--- src/rtl/uart_pkg.sv ---
// Shared types and constants for the UART register bridge: FSM state
// encodings, command opcodes and default protocol bytes.
package uart_pkg;

  localparam logic [7:0] CMD_WRITE = 8'h01;
  localparam logic [7:0] CMD_READ  = 8'h02;

  localparam logic [7:0] SYNC_BYTE_DEF = 8'h55;
  localparam logic [7:0] ACK_BYTE_DEF  = 8'hAA;
  localparam logic [7:0] NAK_BYTE_DEF  = 8'hEE;

  localparam int unsigned BYTE_TIMEOUT_DEF = 50000;
  localparam int unsigned READ_TIMEOUT_DEF = 255;

  typedef enum logic [2:0] {
    ST_IDLE,
    ST_GET_CMD,
    ST_GET_ADDR,
    ST_GET_DATA,
    ST_BUS_WRITE,
    ST_BUS_READ,
    ST_WAIT_READ,
    ST_RESPOND
  } bridge_state_e;

  typedef enum logic [1:0] {
    TX_IDLE,
    TX_WAIT_FREE,
    TX_SEND,
    TX_WAIT_DONE
  } tx_state_e;

  // Debug view of both state machines, exported on the top level.
  typedef struct packed {
    bridge_state_e bridge;
    tx_state_e     tx;
  } dbg_t;

  // True for the two opcodes the bridge understands.
  function automatic logic is_known_cmd(input logic [7:0] cmd);
    return (cmd == CMD_WRITE) || (cmd == CMD_READ);
  endfunction

endpackage

--- src/rtl/uart_tx_sender.sv ---
// Sends one byte through the UART transmit handshake.
//
// Handshake: a one-cycle ipStart (only while opState is TX_IDLE) captures
// ipByte. The sender waits for ipTxBusy=0, then raises opTxSend with
// opTxData held stable until the UART answers with ipTxBusy=1; opTxSend then
// drops. Once ipTxBusy returns to 0 the byte is complete and opDone pulses
// for one cycle, leaving the sender idle for the next byte.
module uart_tx_sender
  import uart_pkg::*;
(
  input  logic      ipClk,
  input  logic      ipReset,
  input  logic      ipStart,
  input  logic [7:0] ipByte,
  input  logic      ipTxBusy,
  output logic [7:0] opTxData,
  output logic      opTxSend,
  output logic      opDone,
  output tx_state_e opState
);

  tx_state_e  state_q, state_d;
  logic [7:0] data_q, data_d;

  // State and byte registers; reset leaves the transmit request low.
  always_ff @(posedge ipClk or negedge ipReset) begin
    if (!ipReset) begin
      state_q <= TX_IDLE;
      data_q  <= 8'h00;
    end else begin
      state_q <= state_d;
      data_q  <= data_d;
    end
  end

  // Next-state logic walking one byte through the busy handshake.
  always_comb begin
    state_d = state_q;
    data_d  = data_q;
    opDone  = 1'b0;
    case (state_q)
      TX_IDLE: begin
        if (ipStart) begin
          data_d  = ipByte;
          state_d = TX_WAIT_FREE;
        end
      end
      TX_WAIT_FREE: begin
        if (!ipTxBusy) state_d = TX_SEND;
      end
      TX_SEND: begin
        if (ipTxBusy) state_d = TX_WAIT_DONE;
      end
      TX_WAIT_DONE: begin
        if (!ipTxBusy) begin
          opDone  = 1'b1;
          state_d = TX_IDLE;
        end
      end
      default: state_d = TX_IDLE;
    endcase
  end

  assign opTxSend = (state_q == TX_SEND);
  assign opTxData = data_q;
  assign opState  = state_q;

endmodule

--- src/rtl/uart_register_bridge.sv ---
// Command responder: decodes SYNC/CMD/ADDR[/DATA x4] packets from the UART
// receive side, runs one register-bus transaction per packet and returns
// ACK/NAK (plus read data) through uart_tx_sender.
module uart_register_bridge
  import uart_pkg::*;
#(
  parameter logic [7:0]  SYNC_BYTE    = SYNC_BYTE_DEF,
  parameter logic [7:0]  ACK_BYTE     = ACK_BYTE_DEF,
  parameter logic [7:0]  NAK_BYTE     = NAK_BYTE_DEF,
  parameter int unsigned BYTE_TIMEOUT = BYTE_TIMEOUT_DEF,
  parameter int unsigned READ_TIMEOUT = READ_TIMEOUT_DEF
) (
  input  logic        ipClk,
  input  logic        ipReset,
  input  logic [7:0]  ipRxData,
  input  logic        ipRxValid,
  output logic [7:0]  opTxData,
  output logic        opTxSend,
  input  logic        ipTxBusy,
  output logic [7:0]  opAddress,
  output logic [31:0] opWrData,
  output logic        opWrEnable,
  output logic        opRdEnable,
  input  logic [31:0] ipRdData,
  input  logic        ipRdValid,
  output dbg_t        opDbg
);

  localparam int unsigned BT_W = $clog2(BYTE_TIMEOUT + 1);
  localparam int unsigned RD_W = $clog2(READ_TIMEOUT + 1);
  localparam logic [BT_W-1:0] BT_LAST = BT_W'(BYTE_TIMEOUT - 1);
  localparam logic [RD_W-1:0] RD_LAST = RD_W'(READ_TIMEOUT - 1);

  bridge_state_e   state_q, state_d;
  logic            rx_valid_q;
  logic [7:0]      addr_q, addr_d;
  logic [31:0]     wr_data_q, wr_data_d;
  logic            is_write_q, is_write_d;
  logic [1:0]      data_cnt_q, data_cnt_d;
  logic [BT_W-1:0] bt_cnt_q, bt_cnt_d;
  logic [RD_W-1:0] rd_cnt_q, rd_cnt_d;
  logic [39:0]     resp_q, resp_d;
  logic [2:0]      resp_cnt_q, resp_cnt_d;
  logic            inflight_q, inflight_d;

  logic            rx_accept;
  logic            in_get;
  logic            byte_timeout;
  logic            tx_start;
  logic            tx_done;
  tx_state_e       tx_state;

  // A byte counts only on the rising edge of ipRxValid; the detector resets
  // high so a valid that is already asserted out of reset is not a byte.
  assign rx_accept    = ipRxValid & ~rx_valid_q;
  assign in_get       = (state_q == ST_GET_CMD) || (state_q == ST_GET_ADDR) ||
                        (state_q == ST_GET_DATA);
  assign byte_timeout = in_get && !rx_accept && (bt_cnt_q == BT_LAST);

  // All bridge registers; strobes derive from state so reset clears them at once.
  always_ff @(posedge ipClk or negedge ipReset) begin
    if (!ipReset) begin
      state_q    <= ST_IDLE;
      rx_valid_q <= 1'b1;
      addr_q     <= 8'h00;
      wr_data_q  <= 32'h0;
      is_write_q <= 1'b0;
      data_cnt_q <= 2'd0;
      bt_cnt_q   <= '0;
      rd_cnt_q   <= '0;
      resp_q     <= 40'h0;
      resp_cnt_q <= 3'd0;
      inflight_q <= 1'b0;
    end else begin
      state_q    <= state_d;
      rx_valid_q <= ipRxValid;
      addr_q     <= addr_d;
      wr_data_q  <= wr_data_d;
      is_write_q <= is_write_d;
      data_cnt_q <= data_cnt_d;
      bt_cnt_q   <= bt_cnt_d;
      rd_cnt_q   <= rd_cnt_d;
      resp_q     <= resp_d;
      resp_cnt_q <= resp_cnt_d;
      inflight_q <= inflight_d;
    end
  end

  // Packet decode, bus sequencing and response-buffer shifting.
  always_comb begin
    state_d    = state_q;
    addr_d     = addr_q;
    wr_data_d  = wr_data_q;
    is_write_d = is_write_q;
    data_cnt_d = data_cnt_q;
    rd_cnt_d   = rd_cnt_q;
    resp_d     = resp_q;
    resp_cnt_d = resp_cnt_q;
    inflight_d = inflight_q;
    tx_start   = 1'b0;
    // Inter-byte gap counter: cleared by every accepted byte, idle outside packets.
    bt_cnt_d   = '0;
    if (in_get && !rx_accept) bt_cnt_d = bt_cnt_q + 1'b1;

    case (state_q)
      ST_IDLE: begin
        if (rx_accept && (ipRxData == SYNC_BYTE)) state_d = ST_GET_CMD;
      end
      ST_GET_CMD: begin
        if (rx_accept) begin
          if (is_known_cmd(ipRxData)) begin
            is_write_d = (ipRxData == CMD_WRITE);
            state_d    = ST_GET_ADDR;
          end else begin
            resp_d     = {NAK_BYTE, 32'h0};
            resp_cnt_d = 3'd1;
            state_d    = ST_RESPOND;
          end
        end else if (byte_timeout) begin
          state_d = ST_IDLE;
        end
      end
      ST_GET_ADDR: begin
        if (rx_accept) begin
          addr_d     = ipRxData;
          data_cnt_d = 2'd0;
          state_d    = is_write_q ? ST_GET_DATA : ST_BUS_READ;
        end else if (byte_timeout) begin
          state_d = ST_IDLE;
        end
      end
      ST_GET_DATA: begin
        if (rx_accept) begin
          wr_data_d  = {wr_data_q[23:0], ipRxData};
          data_cnt_d = data_cnt_q + 1'b1;
          if (data_cnt_q == 2'd3) state_d = ST_BUS_WRITE;
        end else if (byte_timeout) begin
          state_d = ST_IDLE;
        end
      end
      ST_BUS_WRITE: begin
        resp_d     = {ACK_BYTE, 32'h0};
        resp_cnt_d = 3'd1;
        state_d    = ST_RESPOND;
      end
      ST_BUS_READ: begin
        // A valid in the strobe cycle itself is deliberately not looked at.
        rd_cnt_d = '0;
        state_d  = ST_WAIT_READ;
      end
      ST_WAIT_READ: begin
        if (ipRdValid) begin
          resp_d     = {ACK_BYTE, ipRdData};
          resp_cnt_d = 3'd5;
          state_d    = ST_RESPOND;
        end else if (rd_cnt_q == RD_LAST) begin
          resp_d     = {NAK_BYTE, 32'h0};
          resp_cnt_d = 3'd1;
          state_d    = ST_RESPOND;
        end else begin
          rd_cnt_d = rd_cnt_q + 1'b1;
        end
      end
      ST_RESPOND: begin
        if (!inflight_q) begin
          tx_start   = 1'b1;
          inflight_d = 1'b1;
        end else if (tx_done) begin
          inflight_d = 1'b0;
          if (resp_cnt_q == 3'd1) begin
            state_d = ST_IDLE;
          end else begin
            resp_d     = {resp_q[31:0], 8'h00};
            resp_cnt_d = resp_cnt_q - 1'b1;
          end
        end
      end
      default: state_d = ST_IDLE;
    endcase
  end

  uart_tx_sender u_tx_sender (
    .ipClk    (ipClk),
    .ipReset  (ipReset),
    .ipStart  (tx_start),
    .ipByte   (resp_q[39:32]),
    .ipTxBusy (ipTxBusy),
    .opTxData (opTxData),
    .opTxSend (opTxSend),
    .opDone   (tx_done),
    .opState  (tx_state)
  );

  assign opWrEnable = (state_q == ST_BUS_WRITE);
  assign opRdEnable = (state_q == ST_BUS_READ);
  assign opAddress  = addr_q;
  assign opWrData   = wr_data_q;
  assign opDbg      = '{bridge: state_q, tx: tx_state};

endmodule

--- config.mk ---
export PLATFORM = asap7
export DESIGN_NAME = uart_register_bridge
export DESIGN_NICKNAME = d
export VERILOG_FILES = /design/src/rtl/uart_pkg.sv /design/src/rtl/uart_tx_sender.sv /design/src/rtl/uart_register_bridge.sv
export SDC_FILE = /design/constraint.sdc
export NUM_CORES = 1
export LEC_CHECK = 0
export BUFFER_PORTS_ARGS = -buffer_cell BUFx4_ASAP7_75t_R
export CAP_MARGIN = 10
export CORE_MARGIN = 1.2
export CORE_UTILIZATION = 25
export CORNER = BC
export DETAILED_ROUTE_END_ITERATION = 16
export PLACE_DENSITY = 0.47
export SYNTH_ARGS = -nofsm -noshare
export SYNTH_HDL_FRONTEND = slang
export SYNTH_HIERARCHICAL = 1
export SYNTH_MINIMUM_KEEP_SIZE = 0
export SYNTH_SLANG_ARGS = --single-unit
--- constraint.sdc ---
# times in ps, capacitances in fF
create_clock -name ipClk -period 193 [get_ports ipClk]
set_input_delay 28.95 -clock ipClk [delete_from_list [all_inputs] [get_ports ipClk]]
set_output_delay 28.95 -clock ipClk [all_outputs]
set_load 3 [all_outputs]
* Word level (Yosys, flattened, before mapping)
Cells that the tools add are included.
Word-level totals: output and inout bits 56, memories 0, input port bits 45, ROM bits 0, word-level logic and storage cells 122, latch bits 0, register bits after elaboration 125, memory bits (writable) 0
Operators by class: bitwise operators 2, reduce and logical (&&, ||, !) cells 21, mux-type cells 48, multipliers 0, equality and inequality tests 34, shift operators 0, div/mod/pow operators 0, magnitude comparators 0, add/subtract/negate cells 4
Operators with widths (number):
- 40-bit 2-to-1 mux | 7
- 40-bit case mux with 4 select lines | 1
- 3-bit 2-to-1 mux | 20
- 2-bit inequality test, second input constant | 14
- 3-bit case mux with 8 select lines | 1
- 16-bit by 1-bit adder with 16-bit output, second input constant | 1
- 16-bit == test, second input constant | 1
- 16-bit 2-to-1 mux | 1
- 8-bit 2-to-1 mux | 2
- 8-bit case mux with 2 select lines | 1
- 3-bit == test, second input constant | 4
- 2-bit 2-to-1 mux | 6
- 3-bit case mux with 4 select lines | 1
- 3-bit AND reduction | 3
- 8-bit by 1-bit adder with 8-bit output, second input constant | 1
- 8-bit by 1-bit == test with 1-bit output, second input constant | 1
- 8-bit by 2-bit == test with 1-bit output, second input constant | 1
- 8-bit by 7-bit == test with 1-bit output, second input constant | 1
- 8-bit == test, second input constant | 1
- 2-bit case mux with 4 select lines | 1
- 7-bit AND reduction | 1
- 2-bit == test, second input constant | 3
- 3-bit by 1-bit == test with 1-bit output, second input constant | 2
- 3-bit by 2-bit == test with 1-bit output, second input constant | 2
- other kinds (20) | 32

* Longest topological paths before layout
Gate-level depths: netlist of the first run.
word-level depth 8, mapped depth 7, mapped depth without buffers 6

* By module
Netlist of the first run, hierarchy kept.
By module, submodules not included:
- uart_register_bridge | area an instance 85.599 µm², cells an instance 595, sequential area each 43.594 µm², times used 1
- uart_tx_sender | area an instance 7.450 µm², cells an instance 49, sequential area each 3.791 µm², times used 1

* Least setup slack after synthesis of the first run
No wires, ideal clock.
path kind reg-to-reg, start reg rd_cnt_q[1], end reg resp_q[32], path slack -30.5 ps, clock period less this slack 223.5 ps, library setup time 15.3 ps, stages on the path, launching flop included 7, required time 177.7 ps, path buffers 1, arrival 208.3 ps, cell sequence DFFASRHQNx1 -> OR4x1 -> OR4x1 -> AO21x2 -> BUFx2 -> OR5x1 -> OAI21x1
Between the ends: longest elaborated chain between the ends 3
RTL lines:
- from (decl) | line uart_register_bridge.sv:41 | logic [RD_W-1:0] rd_cnt_q, rd_cnt_d;
- from (signal assigned) | line uart_register_bridge.sv:82 | rd_cnt_q <= rd_cnt_d;
- 8-bit == test | line uart_register_bridge.sv:156 | end else if (rd_cnt_q == RD_LAST) begin
- 3-bit inequality test (no line)
- 7-bit AND reduction (no line)
- to (signal assigned) | line uart_register_bridge.sv:83 | resp_q <= resp_d;
- to (decl) | line uart_register_bridge.sv:42 | logic [39:0] resp_q, resp_d;
Every way passes these cells. A chain may end at the register's enable or synchronous reset.

* Final worst setup path of the first run
start reg state_q[1], end out opRdEnable
Between the ends: longest elaborated chain between the ends 1
RTL lines:
- from (decl) | line uart_register_bridge.sv:34 | bridge_state_e state_q, state_d;
- from (signal assigned) | line uart_register_bridge.sv:75 | state_q <= state_d;
- 3-bit == test | line uart_register_bridge.sv:195 | assign opRdEnable = (state_q == ST_BUS_READ);
- to (decl) | line uart_register_bridge.sv:23 | output logic opRdEnable,
Every way passes these cells.

==> results of run 1 <==
==> routing by layer <==
metal / share of wire / track usage / vias up
M7: 0 / 0 / -
M6: 0 / 0 / 0
M5: 0.027 / 0.0162 / 0
M4: 0.054 / 0.0162 / 83
M3: 0.49 / 0.121 / 303
M2: 0.43 / 0.143 / 4237
M1: - / - / 2847
==> worst min-delay path: stages <==
cell and delay (ps):
BUFx2 10, BUFx4 21, BUFx3 24
==> final timing paths <==
kind	slack, ps	to	from	cells past startpoint
setup / recovery	-24	opRdEnable	state_q[1]	6
hold / removal	4	opAddress[6]	ipReset	3
setup reg to reg	-21	resp_q[5]	rd_cnt_q[2]	6
hold reg to reg	38	resp_q[36]	resp_q[36]	1
max in group asynchronous	124	rx_valid_q	ipReset	3
min in group ipClk	5	opAddress[1]	ipRxData[1]	3
==> cell usage in the layout, fill, tap and decap left out, types with 3 or more instances in the layout <==
| master | n |
|---|---|
| AND2x2 | 18 |
| AND4x1 | 11 |
| NOR2x2 | 5 |
| NOR2x1 | 8 |
| AO21x1 | 52 |
| OR3x2 | 5 |
| BUFx4f | 4 |
| AO22x2 | 10 |
| AO32x1 | 27 |
| OAI21x1 | 11 |
| OR2x2 | 4 |
| BUFx4 | 97 |
| INVx4 | 9 |
| BUFx12 | 3 |
| AO21x2 | 9 |
| OR3x1 | 15 |
| BUFx6f | 49 |
| AND3x1 | 29 |
| NAND2x1 | 14 |
| BUFx3 | 90 |
| XNOR2x2 | 3 |
| INVx1 | 109 |
| INVx5 | 4 |
| BUFx10 | 16 |
| XOR2x2 | 3 |
| DFFASRHQNx1 | 125 |
| OR5x1 | 11 |
| OA21x2 | 65 |
| AOI21x1 | 4 |
| BUFx2 | 29 |
| BUFx12f | 4 |
| OR4x1 | 40 |
| AND3x4 | 3 |
| TIEHIx1 | 125 |
==> state kept, by name, summed over array words and instances, names as in the netlist <==
register              flops
bt_cnt_q                 16
data_cnt_q                2
inflight_q                1
is_write_q                1
opAddress                 8
opWrData                 32
rd_cnt_q                  8
resp_cnt_q                3
resp_q                   40
rx_valid_q                1
state_q                   3
u_tx_sender/opState       2
u_tx_sender/opTxData      8
==> power by group through the flow <==
stage | Combinational, mW | Sequential, mW | Clock (mW)
2_1_floorplan | 2.26 | 1.65 | 0
3_3_place_gp | 3.16 | 1.64 | 0
3_5_place_dp | 3.16 | 1.64 | 0
4_1_cts | 3.54 | 1.61 | 1.12
5_1_grt | 3.85 | 1.63 | 1.16
6_report | 3.69 | 1.61 | 1.10
==> cell families after synthesis <==
logic type | Yosys count | share of synthesized area
AOI/OAI and AO/OA | 180 | 0.202
DFF | 125 | 0.509
xor gates and xnor gates | 7 | 0.0122
other | 2 | 0.000940
buffers and inverters | 157 | 0.0943
and+or+nand+nor | 173 | 0.181
==> synth_stat cells, types with 2 or more instances <==
cell,n,area share
BUFx6f,4,0.0063
XNOR2x2,3,0.0052
AO22x2,8,0.013
AND2x2,20,0.019
AO22x1,2,0.0028
AND3x1,32,0.030
INVx2,4,0.0025
TIEHIx1,2,0.00094
NAND2x1,16,0.015
NOR2x1,13,0.012
OR3x1,18,0.017
OR4x1,40,0.044
BUFx3,2,0.0019
BUFx2,34,0.027
AO32x1,27,0.034
AND4x1,11,0.012
DFFASRHQNx1,125,0.51
OR3x2,2,0.0022
OAI21x1,11,0.014
AOI21x1,4,0.0050
INVx1,110,0.052
BUFx4f,2,0.0025
OR2x2,4,0.0038
AO21x1,52,0.049
OR5x1,11,0.014
OA21x2,65,0.071
AO21x2,8,0.0088
XOR2x2,3,0.0052
==> timing repair <==
action	CTS	global route
endpoints found under the hold margin	43	0
setup endpoints to repair	117	93
pin swaps	21	21
cloned	8	5
hold buffers	28	0
resized for setup	65	38
setup buffers	24	19
==> layout make-up <==
| cell class | instances | area [µm²] | area share |
|---|---|---|---|
| sequential | 125 | 47.4 | 0.354 |
| multi-input combinational | 362 | 38.1 | 0.285 |
| timing repair buffer | 271 | 28.4 | 0.212 |
| tie | 125 | 5.47 | 0.0408 |
| inverter | 114 | 5.15 | 0.0385 |
| clock buffer | 22 | 4.32 | 0.0322 |
| tap | 140 | 4.08 | 0.0305 |
| clock inverter | 10 | 0.933 | 0.00697 |
==> per-stage QoR <==
stage                     std cells   util  area (µm²)  setup WS (ps)
after floorplan                 767      -        98.7          -25.8
after global placement         1058  0.326         118          -21.5
after detailed placement       1058  0.326         118          -21.1
after CTS                      1149  0.360         131          -29.5
after global routing           1169  0.368         134          -33.2
final                          1169  0.368         134          -24.1
==> run summary, run 1 <==
Status = finished with violations
Violated checks = negative setup slack
Register area share after synthesis = 0.509
Pwr Density = 47,900 mW/mm²
Synth Warn # = 33
GRT Total Usage = 0.0608
DR WL/cell = 2.04 µm
Core Box Area = 363 µm²
H-tree depth = 4
CTS sink count = 125
GR Overflow Total = 0
Final Skew = 4.30 ps
Largest net degree at the start of global routing = 34
CTS Root Cell = BUFx4
# IOs = 101
Critical Path RT = 164 ps
Slew HR = 0.695
M2 Routed Length = 1020 µm
Clock Latency Late Sink = 64 ps
Asr flop ratio synth = 1.00
Critical Path Most Common Cell = BUFx6f
CP endpoint kind = output port
Fillers = 1,790
Area delta synth->final = 43.8%
Slowest cell delay on critical path = 43 ps
WP data arrival = 188 ps
Mapped cell area = 93.1 µm²
Family with the most delay on the worst path = buffers and inverters
Core Rows = 70
Leak = 75.7 nW
Logic pwr share = 0.576
DRT antenna net count = 0
Reg power frac = 0.252
Yosys reg bits = 125
Post-route clock period utilization = 1.12
DRT iter0 DRCs = 161
DRC viols = 0
Sw frac = 0.356
Worst-Margin Slew = 97.5 ps
Final worst slack = -24.1 ps
Buffers and inverters on the worst path = 5
Int Pwr = 4.13 mW
Chip Width = 21.7 µm
Final Wtd Congestion = 0.535
Crit path max fanout = 3
Full die area = 471 µm²
Psw = 2.28 mW
Clock power frac = 0.172
Nets = 1,061
Vias in the first global route = 6,748
Crit path kind = register to output port
Synth Flop Type = DFFASRHQNx1
Port Buffers = 100
VDD IR max = 0.00913 V
Final hold violation count = 0
Drt pass-1 iters = 4
Slowest stage cell, crit path = DFFASRHQNx1
CTS tree = done
M3 routed WL = 1170 µm
Min Tclk post-route = 217 ps
DR vias/cell = 6.39
Via count = 7,470
HP Class = primary input to async pin
Mean Syn Cell Area = 0.144 µm²
Maximum buffer depth of the clock tree = 2
TNS Setup = -951 ps
DIE HEIGHT = 21.7 µm
Crit start category = register
RSZ-0062 raised after global routing = true
Max Freq = 4610 MHz
CTS Buf Count = 17
PnR Total Power = 6.41 mW
DPL Wire Length = 1630 µm
M4 wire len = 129 µm
Clock-pin slew on the worst setup and hold paths = 12 ps
Global-route wire length before repair = 3660 µm
Cell chain of the critical path = BUFx3 > INVx2 > OR3x2 > INVx4 > BUFx6f > BUFx6f
# setup viols final = 73
Max Cap Viol = 0
Share of layout cells above drive strength 1 = 0.431
Cell variety after synth = 39
Antenna diodes = 0
WHS = 3.54 ps
Fin. max-slew vios = 0
Post-Syn Instances = 644
Starting Density = 0.256
Total wire length = 2390 µm
(Power assumes the default switching activity.)
==> run 2, diff against run 1 <==
CORE_UTILIZATION = 35   (was 25)
PLACE_DENSITY = 0.57   (was 0.47)
clock period = 270 ps   (was 193 ps; I/O delays follow)
==> run summary, run 2 (synthesis results as in run 1) <==
Finished Cell Area = 118 µm² (-12%)
Largest reg by FF count = resp_q
VDD IR max = 0.0112 V (+23%)
DPL Wire Length = 1360 µm (-16%)
Antenna diodes = 0 (unchanged)
Min Tclk post-route = 259 ps
Starting Density = 0.359 (+0.103)
Fin. max-slew vios = 0 (unchanged)
Finished Core Util = 0.455 (+0.0868)
GR Overflow Total = 0 (unchanged)
CTS tree = done
Inst Count DP = 963 (-9.0%)
FF-to-FF setup slack = 11 ps (+31 ps)
Share of layout cells above drive strength 1 = 0.331 (-0.0998)
Nets = 933 (-12%)
Largest net degree at the start of global routing = 44 (+29%)
Area delta synth->final = 26.7%
DR vias/cell = 6.69 (+4.8%)
Core Rows = 59 (-16%)
Crit path kind = register to register
Chip Width = 18.7 µm (-14%)
DRC viols = 0 (unchanged)
Critical Path RT = 318 ps (+154 ps)
Max FFs per register = 40 (unchanged)
Slew HR = 0.653 (-0.0425)
Core Box Area = 259 µm² (-29%)
Crit path max fanout = 17 (+14)
Port Buffers = 100 (unchanged)
Slowest cell delay on critical path = 53 ps (+10 ps)
RSZ-0062 raised after global routing = false
Clock-pin slew on the worst setup and hold paths = 13 ps (about the same)
Cell Area, Placed = 110 µm² (-6.7%)
Max Freq = 3860 MHz
# setup viols final = 0 (-100%)
Highest-count cells in the layout ignoring fill and taps = DFFASRHQNx1 (125), TIEHIx1 (125), INVx1 (110), BUFx4 (101), OA21x2 (65)
Hold worst-path end = resp_q[2]
Cell chain of the critical path = OR4x1 > OR4x1 > AO21x2 > NOR3x1 > AO22x1
Full die area = 350 µm² (-26%)
Total wire length = 1990 µm (-17%)
Via count = 6,822 (-8.7%)
Cell Count, Final, Fillers Out = 1,019 (-13%)
DRT iter0 DRCs = 146 (-9.3%)
PnR Total Power = 3.96 mW (-38%)
Clock Latency Late Sink = 63 ps (about the same)
Final hold violation count = 0 (unchanged)
Hold Path Stages = 3
WP data arrival = 307 ps (+119 ps)
Worst reg2reg endpoint = resp_cnt_q[2]
Status = finished clean
H-tree depth = 4 (unchanged)
Cell count of the worst reg-to-reg path = 5 (-1)
Pwr Density = 33,600 mW/mm² (-30%)
Slowest stage cell, crit path = NOR3x1
WHS = 5.10 ps (+1.56 ps)
Leak = 57.1 nW (-25%)
Final Skew = 5.00 ps (+0.704 ps)
R2R Path Start = rd_cnt_q[1]
Vias in the first global route = 6,198 (-8.2%)
CTS Root Cell = BUFx4
Global-route wire length before repair = 3160 µm (-14%)
Critical Path Most Common Cell = OR4x1
# IOs = 101 (unchanged)
Final worst slack = 10.8 ps (+34.9 ps)
CP endpoint kind = register
GRT Total Usage = 0.0699 (+0.00911)
Pre-CTS setup slack = 14.2 ps (+35.3 ps)
Max Cap Viol = 0 (unchanged)
Maximum buffer depth of the clock tree = 2 (unchanged)
TNS Setup = 0 ps (+951 ps)
Drt pass-1 iters = 6 (+2)
Worst-Margin Slew = 111 ps (+13.6 ps)
DIE HEIGHT = 18.7 µm (-14%)
Final Wtd Congestion = 0.542 (+1.2%)
Post-route clock period utilization = 0.960
Hold path startpoint = ipRdData[2]
Crit start category = register
HP Class = primary input to register
Fillers = 1,383 (-23%)
CTS Buf Count = 17 (unchanged)
DRT antenna net count = 0 (unchanged)
DR WL/cell = 1.95 µm (-4.3%)
CTS sink count = 125 (unchanged)
-- run 2: cell count changes in the layout (fill, tap and decap cells not counted), sizes merged --
cell / before / now
NAND3: 3 / 2
AO21: 61 / 60
NOR3: 2 / 3
BUF: 293 / 163
CKINVDC: 0 / 3
-- run 2: what timing repair did --
| action | in CTS | in global routing |
|---|---|---|
| resized for setup | 0 | 0 |
| endpoints found under the hold margin | 54 | 4 |
| hold buffers | 18 | 3 |
| endpoints found under the setup margin | 0 | 24 |
| setup buffers | 0 | 2 |
-- run 2: metal layers --
metal	GRT usage	wire (µm)
M4	0.0205	149
M6	0	3
M3	0.134	952
M7	0	0
M5	0.0222	72
M2	0.168	814
-- run 2: worst max path at each step --
stage	depth (start not counted)	to	startpoint
after floorplan	6	resp_q[32]	rd_cnt_q[1]
after global placement	5	resp_q[39]	rd_cnt_q[1]
after detailed placement	5	resp_q[27]	rd_cnt_q[1]
after CTS	5	opRdEnable	state_q[1]
after global routing	5	resp_cnt_q[2]	rd_cnt_q[1]
final	5	resp_cnt_q[2]	rd_cnt_q[1]
-- run 2: power by group --
part	internal [mW]	total, mW	switching [mW]
combinational	1.01	2.04	1.04
sequential	1.04	1.16	0.116
clock	0.425	0.760	0.336
total	2.48	3.96	1.49
-- run 2: critical path, delay by kind of cell, from the launching register on --
family	cells	cell delay, ps
and+or+nand+nor	3	123
AOI/OAI and AO/OA	2	67
DFF	1	52
-- run 2: final cells by class --
type / count / area, µm² / share of cell area
clock inverter: 13 / 1.87 / 0.0158
tie: 125 / 5.47 / 0.0464
sequential: 125 / 47.4 / 0.402
timing repair buffer: 144 / 13.9 / 0.118
tap: 118 / 3.44 / 0.0292
multi-input combinational: 361 / 37.0 / 0.314
inverter: 114 / 5.04 / 0.0428
clock buffer: 19 / 3.78 / 0.0320
==> run 3, diff against run 2 <==
BUFFER_PORTS_ARGS = not set   (was -buffer_cell BUFx4_ASAP7_75t_R)
DONT_BUFFER_PORTS = 1   (was not set)
PLACE_DENSITY = 0.53   (was 0.57)
==> run summary, run 3 (synthesis results as in run 1) <==
Status = finished with violations
Violated checks = max-slew violations
Via count = 6,697 (-1.8%)
DIE HEIGHT = 18.7 µm (unchanged)
Share of layout cells above drive strength 1 = 0.277 (-0.0534)
DRT antenna net count = 0 (unchanged)
Vias in the first global route = 6,025 (-2.8%)
Final Skew = 4.04 ps (-0.962 ps)
Crit path kind = register to register
Drt pass-1 iters = 4 (-2)
Fin. max-slew vios = 36 (+36)
Final hold violation count = 0 (unchanged)
CTS tree = done
Largest reg by FF count = resp_q
Antenna diodes = 0 (unchanged)
DPL Wire Length = 1330 µm (-2.1%)
GRT Total Usage = 0.0697 (-0.000224)
CP endpoint kind = register
Final Wtd Congestion = 0.559 (+3.3%)
Worst-Margin Slew = 356 ps (+245 ps)
CTS sink count = 125 (unchanged)
# IOs = 101 (unchanged)
Post-route clock period utilization = 0.928 (-0.0320)
Maximum buffer depth of the clock tree = 2 (unchanged)
Reg power frac = 0.312 (+0.019)
Chip Width = 18.7 µm (unchanged)
DR vias/cell = 7.04 (+5.2%)
Clock-pin slew on the worst setup and hold paths = 13 ps (about the same)
Port Buffers = 0 (-100%)
CTS Buf Count = 17 (unchanged)
Family with the most delay on the worst path = buffers and inverters
Cell chain of the critical path = BUFx3 > INVx2 > OA21x2 > AOI21x1 > BUFx3 > OR3x2 > AO22x2 > BUFx2
M2 GRT Util = 0.160 (-0.00781)
# setup viols final = 0 (unchanged)
Crit start category = register
Max Freq = 3990 MHz (+3.4%)
Cell Area, Placed = 100 µm² (-9.1%)
Max FFs per register = 40 (unchanged)
DR WL/cell = 2.10 µm (+7.5%)
Slowest stage cell, crit path = DFFASRHQNx1
Int Pwr = 2.29 mW (-7.4%)
HP Class = primary input to register
Highest-count cells in the layout ignoring fill and taps = DFFASRHQNx1 (125), TIEHIx1 (125), INVx1 (110), OA21x2 (65)
Crit path max fanout = 9 (-8)
Critical Path Most Common Cell = BUFx3
Max Cap Viol = 0 (unchanged)
Fillers = 1,326 (-4.1%)
Clock power frac = 0.206 (+0.014)
Clock Latency Late Sink = 62 ps (about the same)
H-tree depth = 4 (unchanged)
Psw = 1.46 mW (-1.8%)
RSZ-0062 raised after global routing = false
Total wire length = 2000 µm (+0.35%)
Nets = 865 (-7.3%)
Most Crowded Layer GR = M2
DRC viols = 0 (unchanged)
GR Overflow Total = 0 (unchanged)
VDD IR max = 0.0124 V (+11%)
Leak = 51.0 nW (-11%)
Area delta synth->final = 18.3%
Critical Path RT = 327 ps (+9 ps)
Logic pwr share = 0.482 (-0.033)
Core Box Area = 259 µm² (unchanged)
Full die area = 350 µm² (unchanged)
Buffers and inverters on the worst path = 4 (+4)
Slowest cell delay on critical path = 55 ps (+3 ps)
Largest net degree at the start of global routing = 126 (+190%)
Starting Density = 0.359 (unchanged)
M4 usage = 0.0292 (+0.00864)
GR Layer Usage M3 = 0.134 (-0.000258)
Finished Cell Area = 110 µm² (-6.6%)
WP data arrival = 308 ps (about the same)
Sw frac = 0.389 (+0.0138)
DRT iter0 DRCs = 207 (+42%)
Min Tclk post-route = 251 ps (-8.63 ps)
Pwr Density = 34,100 mW/mm² (+1.4%)
WHS = 1.38 ps (-3.71 ps)
Slew HR = -0.113 (-0.766)
Global-route wire length before repair = 3160 µm (about the same)
Core Rows = 59 (unchanged)
TNS Setup = 0 ps (unchanged)
CTS Root Cell = BUFx4
run 3: stage by stage:
stage                     cells  utilization  setup slack (ps)  total power [mW]
after floorplan             767            -              46.5              2.78
after global placement      865        0.387              30.2              2.91
after detailed placement    865        0.387              26.0              2.93
after CTS                   947        0.424              2.48              3.77
after global routing        951        0.425              11.5              3.90
final                       951        0.425              19.4              3.75
run 3: final timing paths:
path | to | start | cells after the start | slack [ps]
worst max-delay path | resp_q[3] | state_q[2] | 8 | 19
worst min register to register | resp_q[32] | resp_q[32] | 1 | 39
max in group asynchronous | rx_valid_q | ipReset | 3 | 146
worst max register to register | resp_q[3] | state_q[2] | 8 | 19
min in group asynchronous | resp_q[15] | ipReset | 3 | 3
worst min-delay path | opWrData[2] | ipRxData[2] | 3 | 1
run 3: power by group through the flow:
stage	clock (mW)	combinational (mW)	sequential [mW]
final	0.772	1.81	1.17
after global routing	0.808	1.90	1.19
after CTS	0.782	1.81	1.18
after detailed placement	0	1.74	1.19
after global placement	0	1.72	1.19
after floorplan	0	1.60	1.18
run 3: area by class of cell:
cell class                      instances  area [µm²]  area share
Tie cell                              125        5.47      0.0497
Inverter                              114        5.04      0.0458
Sequential cell                       125        47.4       0.430
Timing Repair Buffer                   77        6.24      0.0567
Multi-Input combinational cell        360        36.8       0.334
Clock buffer                           19        3.83      0.0348
Clock inverter                         13        1.88      0.0171
Tap cell                              118        3.44      0.0313
run 3: metal layers:
metal	up-vias	routed length, µm
M1	2452	-
M2	3783	773
M3	385	945
M4	77	193
M5	0	86
M6	0	0
M7	-	0
run 3: timing repair:
| action | in CTS | in global routing |
|---|---|---|
| endpoints found under the setup margin | 0 | 1 |
| hold buffers | 50 | 3 |
| hold endpoints to repair | 153 | 4 |
| setup buffers | 0 | 1 |
run 3: worst reg2reg max path, stage delays in order (launching register included):
cell	delay (ps)
DFFASRHQNx1	55
BUFx3	27
INVx2	22
OA21x2	24
AOI21x1	19
BUFx3	27
OR3x2	34
AO22x2	24
BUFx2	13
